===== src/rtl/morse_message_sequencer_if.sv =====
// Letter-source handshake: 5-bit letter code with valid/ready backpressure.
interface morse_message_sequencer_if;
  logic [4:0] LetterIn;
  logic       LetterValid;
  logic       LetterReady;

  modport master (output LetterIn, output LetterValid, input LetterReady);
  modport slave  (input LetterIn, input LetterValid, output LetterReady);
endinterface


===== src/rtl/morse_message_sequencer.sv =====
// Morse message sequencer: letter FIFO, pattern ROM and unit-timed keying FSM.
// Optional build macro MORSE_FARNSWORTH_EN adds GapMul to stretch letter/word gaps.
module morse_message_sequencer #(
  parameter int unsigned DEPTH      = 8,
  parameter int unsigned LGAP_UNITS = 3,
  parameter int unsigned WGAP_UNITS = 4
) (
  input  logic                            ClockIn,
  input  logic                            Resetn,
  input  logic                            TickIn,
`ifdef MORSE_FARNSWORTH_EN
  input  logic [1:0]                      GapMul,
`endif
  morse_message_sequencer_if.slave        lif,
  output logic                            DotDashOut,
  output logic                            Busy,
  output logic                            Done,
  output logic                            ErrPulse
);

  localparam int unsigned AW    = $clog2(DEPTH);
  localparam int unsigned CNTW  = AW + 1;
`ifdef MORSE_FARNSWORTH_EN
  localparam int unsigned GMUL  = 3;
`else
  localparam int unsigned GMUL  = 1;
`endif
  localparam int unsigned GMAX  = ((LGAP_UNITS > WGAP_UNITS) ? LGAP_UNITS : WGAP_UNITS) * GMUL;
  localparam int unsigned CMAX  = (GMAX > 15) ? GMAX : 15;
  localparam int unsigned CW    = $clog2(CMAX + 1);
  localparam int unsigned PW    = 14;
  localparam logic [4:0]  WSPACE = 5'd31;

  typedef enum logic [2:0] {S_IDLE, S_LOAD, S_SYMBOL, S_LGAP, S_WGAP} state_t;

  // Element list (MSB-first, 1 = dash) expanded into a left-aligned key pattern and its length.
  function automatic logic [PW+3:0] morse_rom(input logic [4:0] code);
    logic [2:0]    n;
    logic [3:0]    els;
    logic [PW-1:0] pat;
    logic [3:0]    len;
    case (code)
      5'd0:  begin n = 3'd2; els = 4'b0100; end
      5'd1:  begin n = 3'd4; els = 4'b1000; end
      5'd2:  begin n = 3'd4; els = 4'b1010; end
      5'd3:  begin n = 3'd3; els = 4'b1000; end
      5'd4:  begin n = 3'd1; els = 4'b0000; end
      5'd5:  begin n = 3'd4; els = 4'b0010; end
      5'd6:  begin n = 3'd3; els = 4'b1100; end
      5'd7:  begin n = 3'd4; els = 4'b0000; end
      5'd8:  begin n = 3'd2; els = 4'b0000; end
      5'd9:  begin n = 3'd4; els = 4'b0111; end
      5'd10: begin n = 3'd3; els = 4'b1010; end
      5'd11: begin n = 3'd4; els = 4'b0100; end
      5'd12: begin n = 3'd2; els = 4'b1100; end
      5'd13: begin n = 3'd2; els = 4'b1000; end
      5'd14: begin n = 3'd3; els = 4'b1110; end
      5'd15: begin n = 3'd4; els = 4'b0110; end
      5'd16: begin n = 3'd4; els = 4'b1101; end
      5'd17: begin n = 3'd3; els = 4'b0100; end
      5'd18: begin n = 3'd3; els = 4'b0000; end
      5'd19: begin n = 3'd1; els = 4'b1000; end
      5'd20: begin n = 3'd3; els = 4'b0010; end
      5'd21: begin n = 3'd4; els = 4'b0001; end
      5'd22: begin n = 3'd3; els = 4'b0110; end
      5'd23: begin n = 3'd4; els = 4'b1001; end
      5'd24: begin n = 3'd4; els = 4'b1011; end
      5'd25: begin n = 3'd4; els = 4'b1100; end
      default: begin n = 3'd0; els = 4'b0000; end
    endcase
    pat = '0;
    len = '0;
    for (int unsigned i = 0; i < 4; i++) begin
      if (3'(i) < n) begin
        if (i != 0) begin
          pat = {pat[PW-2:0], 1'b0};
          len = len + 4'd1;
        end
        if (els[3]) begin
          pat = {pat[PW-4:0], 3'b111};
          len = len + 4'd3;
        end else begin
          pat = {pat[PW-2:0], 1'b1};
          len = len + 4'd1;
        end
        els = {els[2:0], 1'b0};
      end
    end
    pat = pat << (4'd14 - len);
    return {len, pat};
  endfunction

  logic [4:0]     mem [DEPTH];
  logic [AW-1:0]  wr_ptr, rd_ptr;
  logic [CNTW-1:0] count, count_nxt;
  logic           full, empty, code_ok, push, pop;

  state_t         state, state_nxt;
  logic [4:0]     cur, cur_nxt;
  logic [PW-1:0]  shreg, shreg_nxt;
  logic [CW-1:0]  cnt, cnt_nxt, lgap_len, wgap_len;
  logic           key_nxt, done_nxt, last_unit;
  logic [PW+3:0]  rom_word;

  assign full    = (count == CNTW'(DEPTH));
  assign empty   = (count == '0);
  assign code_ok = (lif.LetterIn <= 5'd25) || (lif.LetterIn == WSPACE);
  assign push    = lif.LetterValid && !full && code_ok;
  assign lif.LetterReady = !full;
  assign last_unit = TickIn && (cnt == CW'(1));
  assign rom_word  = morse_rom(cur);

`ifdef MORSE_FARNSWORTH_EN
  logic [1:0] mul_q, mul_now;
  assign mul_now  = (GapMul == 2'd0) ? 2'd1 : GapMul;
  assign wgap_len = CW'(WGAP_UNITS * mul_now);
  assign lgap_len = CW'(LGAP_UNITS * mul_q);

  // Gap multiplier captured once per item so it cannot change mid-letter.
  always_ff @(posedge ClockIn or negedge Resetn) begin
    if (!Resetn)               mul_q <= 2'd1;
    else if (state == S_LOAD)  mul_q <= mul_now;
  end
`else
  assign wgap_len = CW'(WGAP_UNITS);
  assign lgap_len = CW'(LGAP_UNITS);
`endif

  // FIFO storage; contents need no reset since occupancy gates every read.
  always_ff @(posedge ClockIn) begin
    if (push) mem[wr_ptr] <= lif.LetterIn;
  end

  // Next occupancy; push and pop in the same cycle cancel.
  always_comb begin
    count_nxt = count;
    case ({push, pop})
      2'b10:   count_nxt = count + CNTW'(1);
      2'b01:   count_nxt = count - CNTW'(1);
      default: count_nxt = count;
    endcase
  end

  // FIFO pointers and occupancy.
  always_ff @(posedge ClockIn or negedge Resetn) begin
    if (!Resetn) begin
      wr_ptr <= '0;
      rd_ptr <= '0;
      count  <= '0;
    end else begin
      if (push) wr_ptr <= wr_ptr + AW'(1);
      if (pop)  rd_ptr <= rd_ptr + AW'(1);
      count <= count_nxt;
    end
  end

  // State register.
  always_ff @(posedge ClockIn or negedge Resetn) begin
    if (!Resetn) state <= S_IDLE;
    else         state <= state_nxt;
  end

  // Next-state logic; an item is popped whenever the FSM heads into LOAD.
  always_comb begin
    state_nxt = state;
    pop       = 1'b0;
    case (state)
      S_IDLE: if (!empty) begin
        pop       = 1'b1;
        state_nxt = S_LOAD;
      end
      S_LOAD:   state_nxt = (cur == WSPACE) ? S_WGAP : S_SYMBOL;
      S_SYMBOL: if (last_unit) state_nxt = S_LGAP;
      S_LGAP, S_WGAP: if (last_unit) begin
        if (!empty) begin
          pop       = 1'b1;
          state_nxt = S_LOAD;
        end else begin
          state_nxt = S_IDLE;
        end
      end
      default: state_nxt = S_IDLE;
    endcase
  end

  // Datapath and output next values; keying only moves on tick edges.
  always_comb begin
    cur_nxt   = pop ? mem[rd_ptr] : cur;
    shreg_nxt = shreg;
    cnt_nxt   = cnt;
    key_nxt   = DotDashOut;
    done_nxt  = 1'b0;
    case (state)
      S_LOAD: begin
        key_nxt = 1'b0;
        if (cur == WSPACE) begin
          cnt_nxt = wgap_len;
        end else begin
          shreg_nxt = rom_word[PW-1:0];
          cnt_nxt   = CW'(rom_word[PW+3:PW]);
        end
      end
      S_SYMBOL: if (TickIn) begin
        key_nxt   = shreg[PW-1];
        shreg_nxt = {shreg[PW-2:0], 1'b0};
        cnt_nxt   = (cnt == CW'(1)) ? lgap_len : cnt - CW'(1);
      end
      S_LGAP, S_WGAP: if (TickIn) begin
        key_nxt  = 1'b0;
        cnt_nxt  = cnt - CW'(1);
        done_nxt = (cnt == CW'(1)) && empty;
      end
      default: key_nxt = 1'b0;
    endcase
  end

  // Datapath and registered outputs.
  always_ff @(posedge ClockIn or negedge Resetn) begin
    if (!Resetn) begin
      cur        <= '0;
      shreg      <= '0;
      cnt        <= '0;
      DotDashOut <= 1'b0;
      Done       <= 1'b0;
      ErrPulse   <= 1'b0;
      Busy       <= 1'b0;
    end else begin
      cur        <= cur_nxt;
      shreg      <= shreg_nxt;
      cnt        <= cnt_nxt;
      DotDashOut <= key_nxt;
      Done       <= done_nxt;
      ErrPulse   <= lif.LetterValid && !code_ok;
      Busy       <= (state_nxt != S_IDLE) || (count_nxt != '0);
    end
  end

endmodule

===== src/flat_wrapper.sv =====
// flat-port wrapper written by rule: the top's interface ports become plain ports
module morse_message_sequencer_flat 
#(
  parameter int unsigned DEPTH      = 8,
  parameter int unsigned LGAP_UNITS = 3,
  parameter int unsigned WGAP_UNITS = 4
)
  (ClockIn, Resetn, TickIn, DotDashOut, Busy, Done, ErrPulse, lif_LetterIn, lif_LetterValid, lif_LetterReady);
  morse_message_sequencer_if lif_i ();
  input  logic ClockIn;
  input  logic Resetn;
  input  logic TickIn;
  output logic DotDashOut;
  output logic Busy;
  output logic Done;
  output logic ErrPulse;
  input wire logic [$bits(lif_i.LetterIn)-1:0] lif_LetterIn;
  input wire logic [$bits(lif_i.LetterValid)-1:0] lif_LetterValid;
  output wire logic [$bits(lif_i.LetterReady)-1:0] lif_LetterReady;
  assign lif_i.LetterIn = lif_LetterIn;
  assign lif_i.LetterValid = lif_LetterValid;
  assign lif_LetterReady = lif_i.LetterReady;
  morse_message_sequencer #(.DEPTH(DEPTH), .LGAP_UNITS(LGAP_UNITS), .WGAP_UNITS(WGAP_UNITS)) u_core (.ClockIn(ClockIn), .Resetn(Resetn), .TickIn(TickIn), .lif(lif_i), .DotDashOut(DotDashOut), .Busy(Busy), .Done(Done), .ErrPulse(ErrPulse));
endmodule

===== config.mk =====
export PLATFORM = asap7
export DESIGN_NAME = morse_message_sequencer_flat
export DESIGN_NICKNAME = d
export VERILOG_FILES = /design/src/rtl/morse_message_sequencer_if.sv /design/src/rtl/morse_message_sequencer.sv /design/src/flat_wrapper.sv
export SDC_FILE = /design/constraint.sdc
export NUM_CORES = 1
export LEC_CHECK = 0
export BUFFER_PORTS_ARGS = -buffer_cell BUFx2_ASAP7_75t_R
export CAP_MARGIN = 20
export CORE_MARGIN = 1
export CORE_UTILIZATION = 45
export CORNER = TC
export DETAILED_ROUTE_END_ITERATION = 6
export GPL_TIMING_DRIVEN = 0
export HOLD_SLACK_MARGIN = 5.0
export PLACE_DENSITY_LB_ADDON = 0.15
export SYNTH_ARGS = -nofsm -noshare
export SYNTH_HDL_FRONTEND = slang
export SYNTH_SLANG_ARGS = --single-unit
export TNS_END_PERCENT = 50

===== constraint.sdc =====
# times in ps, capacitances in fF
create_clock -name ClockIn -period 475 [get_ports ClockIn]
set_input_delay 23.75 -clock ClockIn [delete_from_list [all_inputs] [get_ports ClockIn]]
set_output_delay 23.75 -clock ClockIn [all_outputs]
set_load 5 [all_outputs]

* Word level (Yosys, flattened, before mapping) *
Memory sizes are Yosys's and may differ from the RTL's. A register that Yosys moved wholly into a read port is not among the register bits.
Cells that the tools add are included.

cells by class
  divide/modulo/power cells = 0
  multiply operators = 0
  equality and inequality tests = 13
  bitwise gates (word level) = 0
  reduce and logical (&&, ||, !) cells = 20
  magnitude comparators = 5
  muxes and demuxes = 44
  shift operators = 1
  $add $sub $neg = 15

operator list
  kind                                                                    number
  14-bit 2-to-1 mux                                                       8
  4-bit 2-to-1 mux                                                        13
  14-bit one-hot mux with 2 select lines                                  1
  4-bit by 1-bit adder with 4-bit output (second input constant)          6
  3-bit 2-to-1 mux                                                        6
  14-bit by 4-bit << shifter with 14-bit output                           1
  4-bit by 2-bit adder with 4-bit output (second input constant)          3
  3-bit one-hot mux with 4 select lines                                   1
  4-bit one-hot mux with 3 select lines                                   1
  5-bit equality test (second input constant)                             2
  1-bit 2-to-1 mux                                                        9
  4-bit one-hot mux with 2 select lines                                   1
  4-bit by 1-bit subtractor with 4-bit output (second input constant)     2
  3-bit by 1-bit adder with 3-bit output (second input constant)          2
  3-bit by 2-bit equality test with 1-bit output (second input constant)  2
  1-bit by 3-bit < comparator with 1-bit output (first input constant)    2
  2-bit by 3-bit < comparator with 1-bit output (first input constant)    2
  2-bit != test (second input constant)                                   3
  3-bit AND reduction                                                     2
  3-bit nonzero test                                                      2
  5-bit <= comparator (second input constant)                             1
  1-bit logical AND                                                       5
  4-bit by 1-bit equality test with 1-bit output (second input constant)  1
  4-bit equality test (second input constant)                             1
  other kinds (16)                                                        21

storage, ports and cells
  memory bits (writable) = 40
  ROM bits = 224
  output and inout bits = 5
  memories = 2
  bits in latches = 0
  register bits after elaboration = 35
  word-level logic and storage cells = 110
  bits of input ports = 9

memories
  memory           words  bits a word  read ports  clocked after memory_dff  wr ports  line                           source
  (no name shown)  32     7            1           0                         0         morse_message_sequencer.sv:42  case (code)
  u_core.mem       8      5            1           1                         1         morse_message_sequencer.sv:93  logic [4:0] mem [DEPTH];

* Depth between registers and ports, before layout *
Gate-level depths: netlist (run 1).
An unclocked memory read counts as a cell.

  word-level depth = 19
  depth in mapped cells = 11
  mapped depth without buffers = 10

* Least setup slack after synthesis (run 1) *
No wires, ideal clock.

  kind = register to register
  start = register u_core.cnt[1]
  end = register u_core.Busy
  library setup time = 19.0 ps
  period minus slack after synthesis = 374.6 ps
  cell stages (with the launch flop) = 10
  buffers on the path = 0
  required time = 456.0 ps
  slack = 100.4 ps
  arrival = 355.6 ps
  cells stage by stage = DFFASRHQNx1 AND2x2 AND5x1 AO221x2 NAND3x1 FAx1 OA211x2 AO22x1 XNOR2x1 AO211x2

on the way
  word-level cells in the longest chain between the ends = 8
  elaborated cells on any way between the ends = 13
  classes of those cells = 3 x eq/ne; 6 x mux; 4 x reduce/logical

ends and longest elaborated chain
  element                                                                                line                            source
  start: declaration                                                                     morse_message_sequencer.sv:101  logic [CW-1:0] cnt, cnt_nxt, lgap_len, wgap_len;
  start signal: assignment                                                               morse_message_sequencer.sv:230  cnt <= cnt_nxt;
  4-bit by 1-bit equality test with 1-bit output (*)                                     morse_message_sequencer.sv:110  assign last_unit = TickIn && (cnt == CW'(1));
  1-bit logical AND (*)                                                                  morse_message_sequencer.sv:110
  1-bit 2-to-1 mux (*)                                                                   morse_message_sequencer.sv:174  S_LGAP, S_WGAP: if (last_unit) begin
  1-bit one-hot mux with 2 select lines (*)                                              morse_message_sequencer.sv:167  case (state)
  2-bit by 1-bit equality test with 1-bit output or 2-bit equality test (tied branches)  morse_message_sequencer.sv:137  case ({push, pop})
  4-bit one-hot mux with 2 select lines (*)                                              morse_message_sequencer.sv:137
  named net u_core.count_nxt[2]                                                          morse_message_sequencer.sv:95   logic [CNTW-1:0] count, count_nxt;
  4-bit nonzero test (*)                                                                 morse_message_sequencer.sv:234  Busy <= (state_nxt != S_IDLE) || (count_nxt != '0);
  1-bit logical OR (*)                                                                   morse_message_sequencer.sv:234
  end signal: assignment                                                                 morse_message_sequencer.sv:234
  end: declaration                                                                       morse_message_sequencer.sv:16   output logic Busy,

Mark *: on every way through the listed nets, which the timed path passes. The rest lies on a longest branch.
A chain may end at the register's enable or synchronous reset.

* Worst setup path in the final report (run 1) *
Same ends and word-level chain as after synthesis.

==> results of run 1 <==
[registers in the layout (all words and copies together), names as in the netlist]
name               count
u_core.mem            40
u_core.shreg          13
u_core.cur             5
u_core.cnt             4
u_core.count           4
u_core.rd_ptr          3
u_core.state           3
u_core.wr_ptr          3
u_core.Busy            1
u_core.Done            1
u_core.DotDashOut      1
u_core.ErrPulse        1
[layout by cell type (no fill, tap or decap), types with 2 or more instances in the layout]
master / netlist / layout
INVx3: 0 / 2
OR2x2: 7 / 7
NAND2x1: 54 / 54
OR4x1: 6 / 6
AOI211x1: 3 / 3
BUFx3: 4 / 4
XNOR2x2: 9 / 9
AO21x2: 2 / 2
OR5x1: 4 / 4
AO21x1: 59 / 59
OAI21x1: 3 / 3
AO22x1: 6 / 6
AO32x1: 6 / 6
OA31x2: 2 / 2
OA211x2: 35 / 35
BUFx6f: 8 / 8
AOI22x1: 3 / 3
AOI21x1: 10 / 10
DFFASRHQNx1: 39 / 39
AND4x1: 8 / 8
DFFHQNx1: 40 / 40
BUFx4: 0 / 9
AND2x2: 13 / 13
BUFx2: 29 / 56
INVx2: 2 / 2
OR3x1: 24 / 24
BUFx24: 0 / 2
AND5x1: 3 / 3
AND3x1: 24 / 24
INVx1: 53 / 53
AO221x1: 4 / 4
TIEHIx1: 1 / 39
NAND3x1: 4 / 4
NOR2x1: 29 / 29
OA21x2: 31 / 31
[per-stage QoR]
| stage | area, µm² | hold slack, ps | utilization | setup slack [ps] |
|---|---|---|---|---|
| after floorplan | 71.7 | 2.59 | - | 100 |
| after global placement | 75.0 | 44.4 | 0.497 | 81.6 |
| after detailed placement | 75.0 | 44.6 | 0.497 | 78.2 |
| after CTS | 78.8 | 6.92 | 0.522 | 73.7 |
| after global routing | 78.8 | 5.22 | 0.522 | 59.6 |
| final | 78.8 | 9.78 | 0.522 | 72.5 |
[final cells by class]
cell class / instances / area (µm²)
plain buffers: 42 / 3.75
clock buffers: 12 / 2.00
clock inverters: 4 / 0.569
fillers: 804 / 72.1
inverters: 55 / 2.43
multi-input cells: 362 / 37.3
flip-flops and latches: 79 / 26.4
well taps: 90 / 2.62
tie cells: 39 / 1.71
repair buffers: 27 / 1.97
[repair_timing]
item | in CTS | in global routing
hold buffers | 18 | 0
gates resized for setup | 0 | 0
endpoints found under the setup margin | 0 | 0
hold endpoints to repair | 78 | 0
[path summary, 6_finish.rpt]
kind,start,to,slack (ps)
hold reg to reg,u_core.shreg[9]$_DFFE_PN0P_,u_core.shreg[9]$_DFFE_PN0P_,57
min in group asynchronous,Resetn,u_core.shreg[9]$_DFFE_PN0P_,13
hold / removal,lif_LetterIn[3],u_core.mem[1][3]$_DFFE_PP_,10
max in group asynchronous,Resetn,u_core.shreg[10]$_DFFE_PN0P_,379
setup reg to reg,u_core.cnt[1]$_DFFE_PN0P_,u_core.Busy$_DFF_PN0_,72
setup / recovery,u_core.cnt[1]$_DFFE_PN0P_,u_core.Busy$_DFF_PN0_,72
[power by group through the flow]
stage / logic [mW] / registers (mW) / clock network [mW]
2_1_floorplan: 0.657 / 0.424 / 0
3_5_place_dp: 0.730 / 0.433 / 0
3_3_place_gp: 0.724 / 0.433 / 0
4_1_cts: 0.734 / 0.426 / 0.168
5_1_grt: 0.770 / 0.432 / 0.174
6_report: 0.736 / 0.425 / 0.166
[worst min-delay path, delay by kind of cell]
kind                   cells  cell delay, ps
AO/OA/AOI/OAI              1              26
buffers and inverters      2              42
[per-layer routing]
layer	track usage	wire length [µm]	share of wire
M2	0.193	559	0.41
M3	0.165	688	0.50
M4	0.0153	99	0.072
M5	0.0222	22	0.016
M6	0	0	0
M7	0	0	0
[cell families (layout without fill, tap and decap cells)]
| kind of cell | after synthesis | after routing |
|---|---|---|
| XOR/XNOR | 10 | 10 |
| other | 1 | 39 |
| buffers and inverters | 97 | 140 |
| flip-flops | 79 | 79 |
| AND/OR/NAND/NOR | 179 | 179 |
| AO/OA/AOI/OAI | 171 | 171 |
| adder cells (fa/ha/maj) | 2 | 2 |
[cell usage after synthesis (6+ instances only)]
library cell,number,area share
AND2x2,13,0.016
AND3x1,24,0.030
AND4x1,8,0.012
AO21x1,59,0.074
AO22x1,6,0.011
AO32x1,6,0.010
AOI21x1,10,0.017
BUFx2,29,0.030
BUFx6f,8,0.017
DFFASRHQNx1,39,0.21
DFFHQNx1,40,0.17
INVx1,53,0.033
NAND2x1,54,0.067
NOR2x1,29,0.036
OA211x2,35,0.058
OA21x2,31,0.045
OR2x2,7,0.0087
OR3x1,24,0.030
OR4x1,6,0.0087
XNOR2x2,9,0.021
==> reports/metrics.yaml, run 1 <==
slowest_stage: "DFFASRHQNx1"
ys_seq_area_frac: 0.378
fin_crit_sh: 0.847
ir_drop_v: 0.00378
vias: 5115
grt_pass1_wl_mm: 2.21
grt_max_degree: 36
cap_violations: 0
cellLeakagePower_nw: 57.5
rsz0062_at_grt: "no"
gr-total-overflow: 0
hold_viol_final: 0
crit_required_ps: 525
arrival_ps: 453
dp_cells: 676
yosys.area_share.simple: 0.236
fin_skew_ps: 5.47
relSlewSlack: 0.506
crit_type: "reg2reg"
die_area_um2: 209
grt_usage: 0.0815
setup_tns_ps: 0
p_sw_mw: 0.514
synth_seq_cells: 79
min_path_type: "in2reg"
antenna_left: 0
fin_crit_ps: 403
die_y_um: 14.5
drc: 0
p_seq_frac: 0.320
status: "complete, no violations"
num_rows: 45
power.density_nw_per_um2: 16800
wire_per_inst_um: 1.93
endpoint_kind: "flop"
cts_tree: "done"
h-tree-depth: 3
ys.warnings.count: 1
setup_violations: 0
clock_sinks: 79
syn_area_um2: 70.0
layout-drive-gt1-share: 0.316
synth_cell_types: 46
synth-compound-area-share: 0.270
initial_utilization: 0.464
dr.pass1.iters: 4
port_buffers: 9
path_cells: "AND2x2 -> AND5x1 -> AO221x2 -> NAND3x1 -> FAx1 -> OA211x2 -> AO22x1 -> XNOR2x1 -> AO211x2"
clk_latency_ps: 66
gp_congestion: 0.560
synth_cells: 539
root_buffer: "BUFx4"
synth_comb_area_leader: "compound AO/OA/AOI/OAI gates"
core_area_um2: 151
cts_buffers: 9
tightest_slew_ps: 158
grt_pass1_vias: 4507
hpwlAfterDp_um: 954
finalNonFillerCells: 710
synthXorXnorAreaFrac: 0.0231
drv_slew: 0
cts_setup_buffers: 0
synthAdderAreaFrac: 0.00479
fp.dieW_um: 14.5
total_power_mw: 1.33
clockBufferDepth: 2
p_sw_frac: 0.387
min_path_cells: 3
syn_area_per_cell_um2: 0.130
fmax_mhz: 2480
diodes: 0
synth_ff_type: "DFFHQNx1"
r2r_cells: 9
io_pins: 14
synth-async-reset-ratio: 0.494
p_comb_frac: 0.554
p_int_mw: 0.814
clkPwrFrac: 0.125
nNetsFinal: 625
path_max_fanout: 6
drt_iter0_drc: 174
slowest_delay_ps: 83
start_kind: "flop"
via_per_inst: 7.20
area_growth_syn_to_layout_pct: 12.6
wirelength_mm: 1.37
path_clk_slew_ps: 27
cp_num_cells: 9
path_buf_inv: 0
path_delay_family: "compound AO/OA/AOI/OAI gates"
(Power assumes the default switching activity.)
==> run 2, diff against run 1 <==
--- a/config.mk
+++ b/config.mk
@@ -5,6 +5,7 @@
 export SDC_FILE = /design/constraint.sdc
 export NUM_CORES = 1
 export LEC_CHECK = 0
+export ABC_AREA = 1
 export BUFFER_PORTS_ARGS = -buffer_cell BUFx2_ASAP7_75t_R
 export CAP_MARGIN = 20
 export CORE_MARGIN = 1
==> constraint.sdc (replaced) <==
# times in ps, capacitances in fF
create_clock -name ClockIn -period 350 [get_ports ClockIn]
set_input_delay 17.5 -clock ClockIn [delete_from_list [all_inputs] [get_ports ClockIn]]
set_output_delay 17.5 -clock ClockIn [all_outputs]
set_load 5 [all_outputs]
==> reports/metrics.yaml, run 2 <==
fp.dieW_um: 15.0  # was 14.5 µm
yosysTopAreaCell: "DFFASRHQNx1"  # unchanged
route.m3.wl_um: 773  # was 688 µm
via_per_inst: 6.73  # was 7.20
clockBufferDepth: 2  # unchanged
finalNonFillerCells: 814  # was 710
regMostFlops: "u_core.mem"  # unchanged
arrival_ps: 493  # was 453 ps
wirelength_mm: 1.48  # was 1.37 mm
seqCellArea_um2: 26.4  # unchanged
diodes: 0  # unchanged
min_path_cells: 5  # was 3
cts_tree: "done"  # unchanged
path_clk_slew_ps: 22  # was 27 ps
setup_tns_ps: -901  # was 0 ps
vias: 5480  # was 5115
status: "complete, but fails checks"  # was complete, no violations
io_pins: 14  # unchanged
hold_viol_final: 0  # unchanged
hold_end: "u_core.ErrPulse$_DFF_PN0_"  # was u_core.mem[1][3]$_DFFE_PP_
fin_skew_ps: 5.31  # was 5.47 ps
postPlaceCellArea_um2: 80.7  # was 75.0 µm²
h-tree-depth: 3  # unchanged
rsz0062_at_grt: "yes"  # was no
largest_reg_flops: 40  # unchanged
die_y_um: 15.0  # was 14.5 µm
drv_slew: 0  # unchanged
setup_violations: 14  # was 0
drt_iter0_drc: 173  # was 174
m2_length_um: 582  # was 559 µm
min_from: "lif_LetterValid"  # was lif_LetterIn[3]
slowest_delay_ps: 75  # was 83 ps
relSlewSlack: 0.502  # was 0.506
wl_m4_um: 98  # was 99 µm
largest_registers: "u_core.mem (40), u_core.shreg (13), u_core.cur (5)"  # unchanged
port_buffers: 8  # was 9
syn_area_per_cell_um2: 0.129  # was 0.130 µm²
fillers: 856  # was 804
clk_latency_ps: 64  # was 66 ps
core_area_um2: 164  # was 151 µm²
crit_required_ps: 396  # was 525 ps
initial_utilization: 0.462  # was 0.464
synth_cell_types: 41  # was 46
synth-async-reset-ratio: 0.494  # unchanged
violations: "setup timing"
synth_ff_type: "DFFHQNx1"  # unchanged
dp_cells: 728  # was 676
reg2reg_setup_slack_ps: -98  # was 72 ps
yosysMostFrequentCell: "NAND2x1"  # was AO21x1
layout-drive-gt1-share: 0.356  # was 0.316
multiInputGateArea_um2: 44.8  # was 37.3 µm²
dr.pass1.iters: 4  # unchanged
endpoint_kind: "flop"  # unchanged
synth_top_area_frac: 0.195  # was 0.211
grt_pass1_vias: 4959  # was 4507
fin_crit_sh: 1.28  # was 0.847
r2r_cells: 16  # was 9
grt_max_degree: 36  # unchanged
synthTopCellsByArea: "DFFASRHQNx1 20%, DFFHQNx1 15%, NAND2x1 9.0%"  # was DFFASRHQNx1 21%, DFFHQNx1 17%, AO21x1 7.4%
ys.warnings.count: 1  # unchanged
hpwlAfterDp_mm: 1.03  # was 954 µm
grt_usage: 0.0791  # was 0.0815
tightest_slew_ps: 159  # was 158 ps
cap_violations: 0  # unchanged
path_cells: "BUFx12 -> AND2x4 -> OAI21x1 -> BUFx3 -> AOI21x1 -> AOI21x1 -> NOR2x2 -> OAI21x1 -> BUFx6f -> XOR2x1 -> OAI21x1 -> NAND2x2 -> AOI21x1 -> NOR2x2 -> AOI21x1 -> OAI21x1"  # was AND2x2 -> AND5x1 -> AO221x2 -> NAND3x1 -> FAx1 -> OA211x2 -> AO22x1 -> XNOR2x1 -> AO211x2
path_max_fanout: 7  # was 6
gp_congestion: 0.563  # was 0.560
syn_area_um2: 75.7  # was 70.0 µm²
cts_buffers: 9  # unchanged
start_kind: "flop"  # unchanged
ys_seq_area_frac: 0.349  # was 0.378
crit-reg2reg-capture: "u_core.shreg[6]$_DFFE_PN0P_"  # was u_core.Busy$_DFF_PN0_
root_buffer: "BUFx4"  # unchanged
synthTopCellsByCount: "78 x NAND2x1, 53 x OA21x2, 52 x AO21x1, 50 x INVx1, 49 x NOR2x1"  # was 59 x AO21x1, 54 x NAND2x1, 53 x INVx1, 40 x DFFHQNx1, 39 x DFFASRHQNx1
final.setup.worst_slack_ps: -97.6  # was 72.5 ps
layout_commonest_cell: "NAND2x1"  # was AO21x1
fmax_mhz: 2230  # was 2480 MHz
drc: 0  # unchanged
clock_sinks: 79  # unchanged
antenna_left: 0  # unchanged
nNetsFinal: 725  # was 625
num_rows: 47  # was 45
path_buf_inv: 3  # was 0
synth_seq_cells: 79  # unchanged
finalInstanceArea_um2: 90.5  # was 78.8 µm²
slowest_stage: "DFFASRHQNx1"  # unchanged
min_path_type: "in2reg"  # unchanged
grt_pass1_wl_mm: 2.35  # was 2.21 mm
final_cell_mix: "72 x NAND2x1, 53 x OA21x2, 51 x AO21x1, 48 x BUFx3, 47 x BUFx2"  # was 59 x AO21x1, 56 x BUFx2, 54 x NAND2x1, 53 x INVx1, 40 x DFFHQNx1
wire_per_inst_um: 1.81  # was 1.93 µm
fin_crit_ps: 448  # was 403 ps
synth_cells: 588  # was 539
die_area_um2: 224  # was 209 µm²
r2r_start: "u_core.cur[0]$_DFFE_PN0P_"  # was u_core.cnt[1]$_DFFE_PN0P_
path_delay_family: "compound AO/OA/AOI/OAI gates"  # unchanged
area_growth_syn_to_layout_pct: 19.4  # was 12.6%
crit_type: "reg2reg"  # unchanged
gr-total-overflow: 0  # unchanged
## run 2: cell families after synthesis
kind of cell,synth area share
and+or+nand+nor,0.265
AOI/OAI and AO/OA,0.278
buffers and inverters,0.0743
DFF,0.349
xor gates and xnor gates,0.0300
adders and majority gates,0.00270
other,0.000578
## run 2: how the worst max path moves through the flow
stage | start | end | slack, ps | depth (start not counted)
final | u_core.cur[0]$_DFFE_PN0P_ | u_core.shreg[6]$_DFFE_PN0P_ | -98 | 16
after global routing | u_core.cur[0]$_DFFE_PN0P_ | u_core.shreg[3]$_DFFE_PN0P_ | -112 | 16
after CTS | u_core.cur[0]$_DFFE_PN0P_ | u_core.shreg[6]$_DFFE_PN0P_ | -102 | 16
after detailed placement | u_core.cur[3]$_DFFE_PN0P_ | u_core.shreg[6]$_DFFE_PN0P_ | -124 | 15
after global placement | u_core.cur[0]$_DFFE_PN0P_ | u_core.shreg[3]$_DFFE_PN0P_ | -120 | 16
after floorplan | u_core.cur[0]$_DFFE_PN0P_ | u_core.shreg[3]$_DFFE_PN0P_ | -92 | 16
## run 2: layout make-up
class | count | area share
multi-input combinational | 418 | 0.495
sequential | 79 | 0.292
timing repair buffer | 78 | 0.0769
inverter | 60 | 0.0322
buffer | 30 | 0.0319
tap | 94 | 0.0303
clock buffer | 15 | 0.0214
tie | 39 | 0.0189
clock inverter | 1 | 0.000806
## run 2: layer usage
metal,global-route usage,part of all wire
M2,0.190,0.39
M3,0.163,0.52
M4,0.0135,0.066
M5,0.0175,0.015
M6,0,0
M7,0,0
## run 2: stage by stage
step,setup WS (ps),hold slack (ps),util
floorplan,-92.4,-3.66,-
global placement,-120,42.0,0.493
detailed placement,-124,42.8,0.493
CTS,-102,5.11,0.537
global route,-112,5.47,0.552
finish,-97.6,8.67,0.552
## run 2: worst reg2reg max path: stages (launching register included)
cell and delay (ps):
DFFASRHQNx1 75, BUFx12 38, AND2x4 21, OAI21x1 22
BUFx3 24, AOI21x1 10, AOI21x1 30, NOR2x2 25
OAI21x1 23, BUFx6f 25, XOR2x1 25, OAI21x1 20
NAND2x2 26, AOI21x1 21, NOR2x2 20, AOI21x1 14
OAI21x1 14
## run 2: timing repair
item                                   in CTS  in global routing
setup endpoints to repair                  22                 21
setup buffers                              37                 19
pin swaps                                  28                 18
endpoints found under the hold margin      81                 10
gates resized for setup                    18                 14
hold buffers                               13                  2
Power of run 2 is not shown: default switching activity piles up to over one toggle a cycle in this logic, so the estimate is an artifact.
==> run 3, diff against run 2 <==
--- a/config.mk
+++ b/config.mk
@@ -5,7 +5,7 @@
 export SDC_FILE = /design/constraint.sdc
 export NUM_CORES = 1
 export LEC_CHECK = 0
-export ABC_AREA = 1
+export ABC_AREA = 0
 export BUFFER_PORTS_ARGS = -buffer_cell BUFx2_ASAP7_75t_R
 export CAP_MARGIN = 20
 export CORE_MARGIN = 1
@@ -15,6 +15,7 @@
 export GPL_TIMING_DRIVEN = 0
 export HOLD_SLACK_MARGIN = 5.0
 export PLACE_DENSITY_LB_ADDON = 0.15
+export SETUP_SLACK_MARGIN = 20.0
 export SYNTH_ARGS = -nofsm -noshare
 export SYNTH_HDL_FRONTEND = slang
 export SYNTH_SLANG_ARGS = --single-unit
==> reports/metrics.yaml, run 3 (synthesis results as in run 1) <==
cts_buffers: 9  # unchanged
io_pins: 14  # unchanged
min_path_type: "in2reg"  # unchanged
drv_slew: 0  # unchanged
core_area_um2: 151  # was 164 µm²
dr.pass1.iters: 4  # unchanged
rsz0062_at_grt: "yes"  # unchanged
gr-max-usage-layer: "M2"  # unchanged
final.setup.worst_slack_ps: 3.33  # was -97.6 ps
gp_congestion: 0.555  # was 0.563
total_power_mw: 1.86
die_area_um2: 209  # was 224 µm²
drc: 0  # unchanged
clk_latency_ps: 65  # was 64 ps
finalInstanceArea_um2: 80.9  # was 90.5 µm²
postPlaceCellArea_um2: 75.1  # was 80.7 µm²
status: "complete, no violations"  # was complete, but fails checks
gr-total-overflow: 0  # unchanged
dp_cells: 676  # was 728
fin_crit_ps: 347  # was 448 ps
fillers: 792  # was 856
port_buffers: 9  # was 8
fin_crit_sh: 0.990  # was 1.28
power.density_nw_per_um2: 23000
ir_drop_v: 0.00509
grt_pass1_vias: 4519  # was 4959
wire_per_inst_um: 1.95  # was 1.81 µm
cap_violations: 0  # unchanged
finalNonFillerCells: 724  # was 814
endpoint_kind: "flop"  # unchanged
cellLeakagePower_nw: 60.9
relSlewSlack: 0.455  # was 0.502
grt_pass1_wl_mm: 2.27  # was 2.35 mm
largest_registers: "u_core.mem (40), u_core.shreg (13), u_core.cur (5)"  # unchanged
path_max_fanout: 6  # was 7
path_clk_slew_ps: 28  # was 22 ps
fmax_mhz: 2880  # was 2230 MHz
clockBufferDepth: 2  # unchanged
final_util: 0.536  # was 0.552
start_kind: "flop"  # unchanged
grt_util_m2: 0.200  # was 0.190
crit_required_ps: 403  # was 396 ps
cts_tree: "done"  # unchanged
layout-drive-gt1-share: 0.349  # was 0.356
via_per_inst: 7.05  # was 6.73
nNetsFinal: 639  # was 725
antenna_left: 0  # unchanged
num_rows: 45  # was 47
h-tree-depth: 3  # unchanged
layout_commonest_cell: "AO21x1"  # was NAND2x1
fin_skew_ps: 4.78  # was 5.31 ps
drt_iter0_drc: 176  # was 173
crit_type: "reg2reg"  # unchanged
grt_max_degree: 40  # was 36
wirelength_mm: 1.42  # was 1.48 mm
pre_cts_ws_ps: -29.9  # was -124 ps
clock_sinks: 79  # unchanged
largest_reg_flops: 40  # unchanged
area_growth_syn_to_layout_pct: 15.6  # was 19.4%
die_y_um: 14.5  # was 15.0 µm
setup_violations: 0  # was 14
use_m3: 0.171  # was 0.163
hold_viol_final: 0  # unchanged
grt_usage: 0.0837  # was 0.0791
regMostFlops: "u_core.mem"  # unchanged
arrival_ps: 399  # was 493 ps
diodes: 0  # unchanged
hpwlAfterDp_um: 962  # was 1.03 mm
final_cell_mix: "59 x AO21x1, 54 x BUFx2, 53 x INVx1, 45 x NAND2x1, 40 x DFFHQNx1"  # was 72 x NAND2x1, 53 x OA21x2, 51 x AO21x1, 48 x BUFx3, 47 x BUFx2
tightest_slew_ps: 174  # was 159 ps
initial_utilization: 0.464  # was 0.462
fp.dieW_um: 14.5  # was 15.0 µm
use_m4: 0.0134  # was 0.0135
vias: 5106  # was 5480
root_buffer: "BUFx4"  # unchanged
## run 3: changes by cell type in the layout (fill, tap and decap cells not counted), sizes merged, moves of 22 or more
cell | before | now
BUF | 123 | 96
NAND2 | 87 | 55
NOR2 | 58 | 29
OA21 | 53 | 31
OA211 | 5 | 35
OAI21 | 40 | 3
## run 3: final timing paths
check                                        startpoint  cells after the start                            to  slack [ps]
max in group asynchronous                        Resetn                      3     u_core.cur[1]$_DFFE_PN0P_         300
setup / recovery              u_core.count[2]$_DFF_PN0_                      9         u_core.Busy$_DFF_PN0_           3
hold / removal                          lif_LetterIn[2]                      5     u_core.ErrPulse$_DFF_PN0_          12
hold reg to reg            u_core.shreg[11]$_DFFE_PN0P_                      1  u_core.shreg[11]$_DFFE_PN0P_          57
setup reg to reg              u_core.count[2]$_DFF_PN0_                      9         u_core.Busy$_DFF_PN0_           3
min in group asynchronous                        Resetn                      3   u_core.shreg[1]$_DFFE_PN0P_          13
## run 3: metal layers
metal | vias to the layer above | wire, µm
M1 | 2015 | -
M2 | 2823 | 558
M3 | 248 | 724
M4 | 20 | 112
M5 | 0 | 19
M6 | 0 | 0
M7 | - | 0
## run 3: power by group
part / leakage [nW] / internal [mW] / total, mW / switching (mW)
logic: 41.7 / 0.543 / 1.05 / 0.512
clock network: 3.33 / 0.125 / 0.229 / 0.104
registers: 15.9 / 0.471 / 0.574 / 0.103
total: 60.9 / 1.14 / 1.86 / 0.719
## run 3: cell type report
class | count | area [µm²] | area share
multi-input combinational | 362 | 38.2 | 0.472
buffer | 42 | 3.79 | 0.0468
tap | 90 | 2.62 | 0.0324
sequential | 79 | 26.4 | 0.327
inverter | 55 | 2.51 | 0.0310
tie | 39 | 1.71 | 0.0211
clock inverter | 3 | 0.306 | 0.00378
clock buffer | 13 | 2.11 | 0.0261
timing repair buffer | 41 | 3.27 | 0.0404
## run 3: repair_timing
item,in CTS,in global routing
hold buffers,17,0
hold endpoints to repair,80,0
setup endpoints to repair,7,4
pin swaps,7,18
gates resized for setup,4,17
gates cloned,0,0
setup buffers,10,5
## run 3: critical path, cell delays in order (launching register included)
cell and delay [ps]:
DFFASRHQNx1 78, AND3x4 42, AO221x1 33, BUFx6f 22, NAND3x2 19, FAx1 23
OA211x2 42, AO22x2 29, XNOR2x1 15, AO211x2 27
## run 3: stage by stage
step	hold slack [ps]	setup TNS, ps
2_1_floorplan	-3.66	-12.0
3_3_place_gp	38.2	-35.4
3_5_place_dp	38.9	-38.9
4_1_cts	10.5	-3.91
5_1_grt	10.3	-5.48
6_report	11.9	0
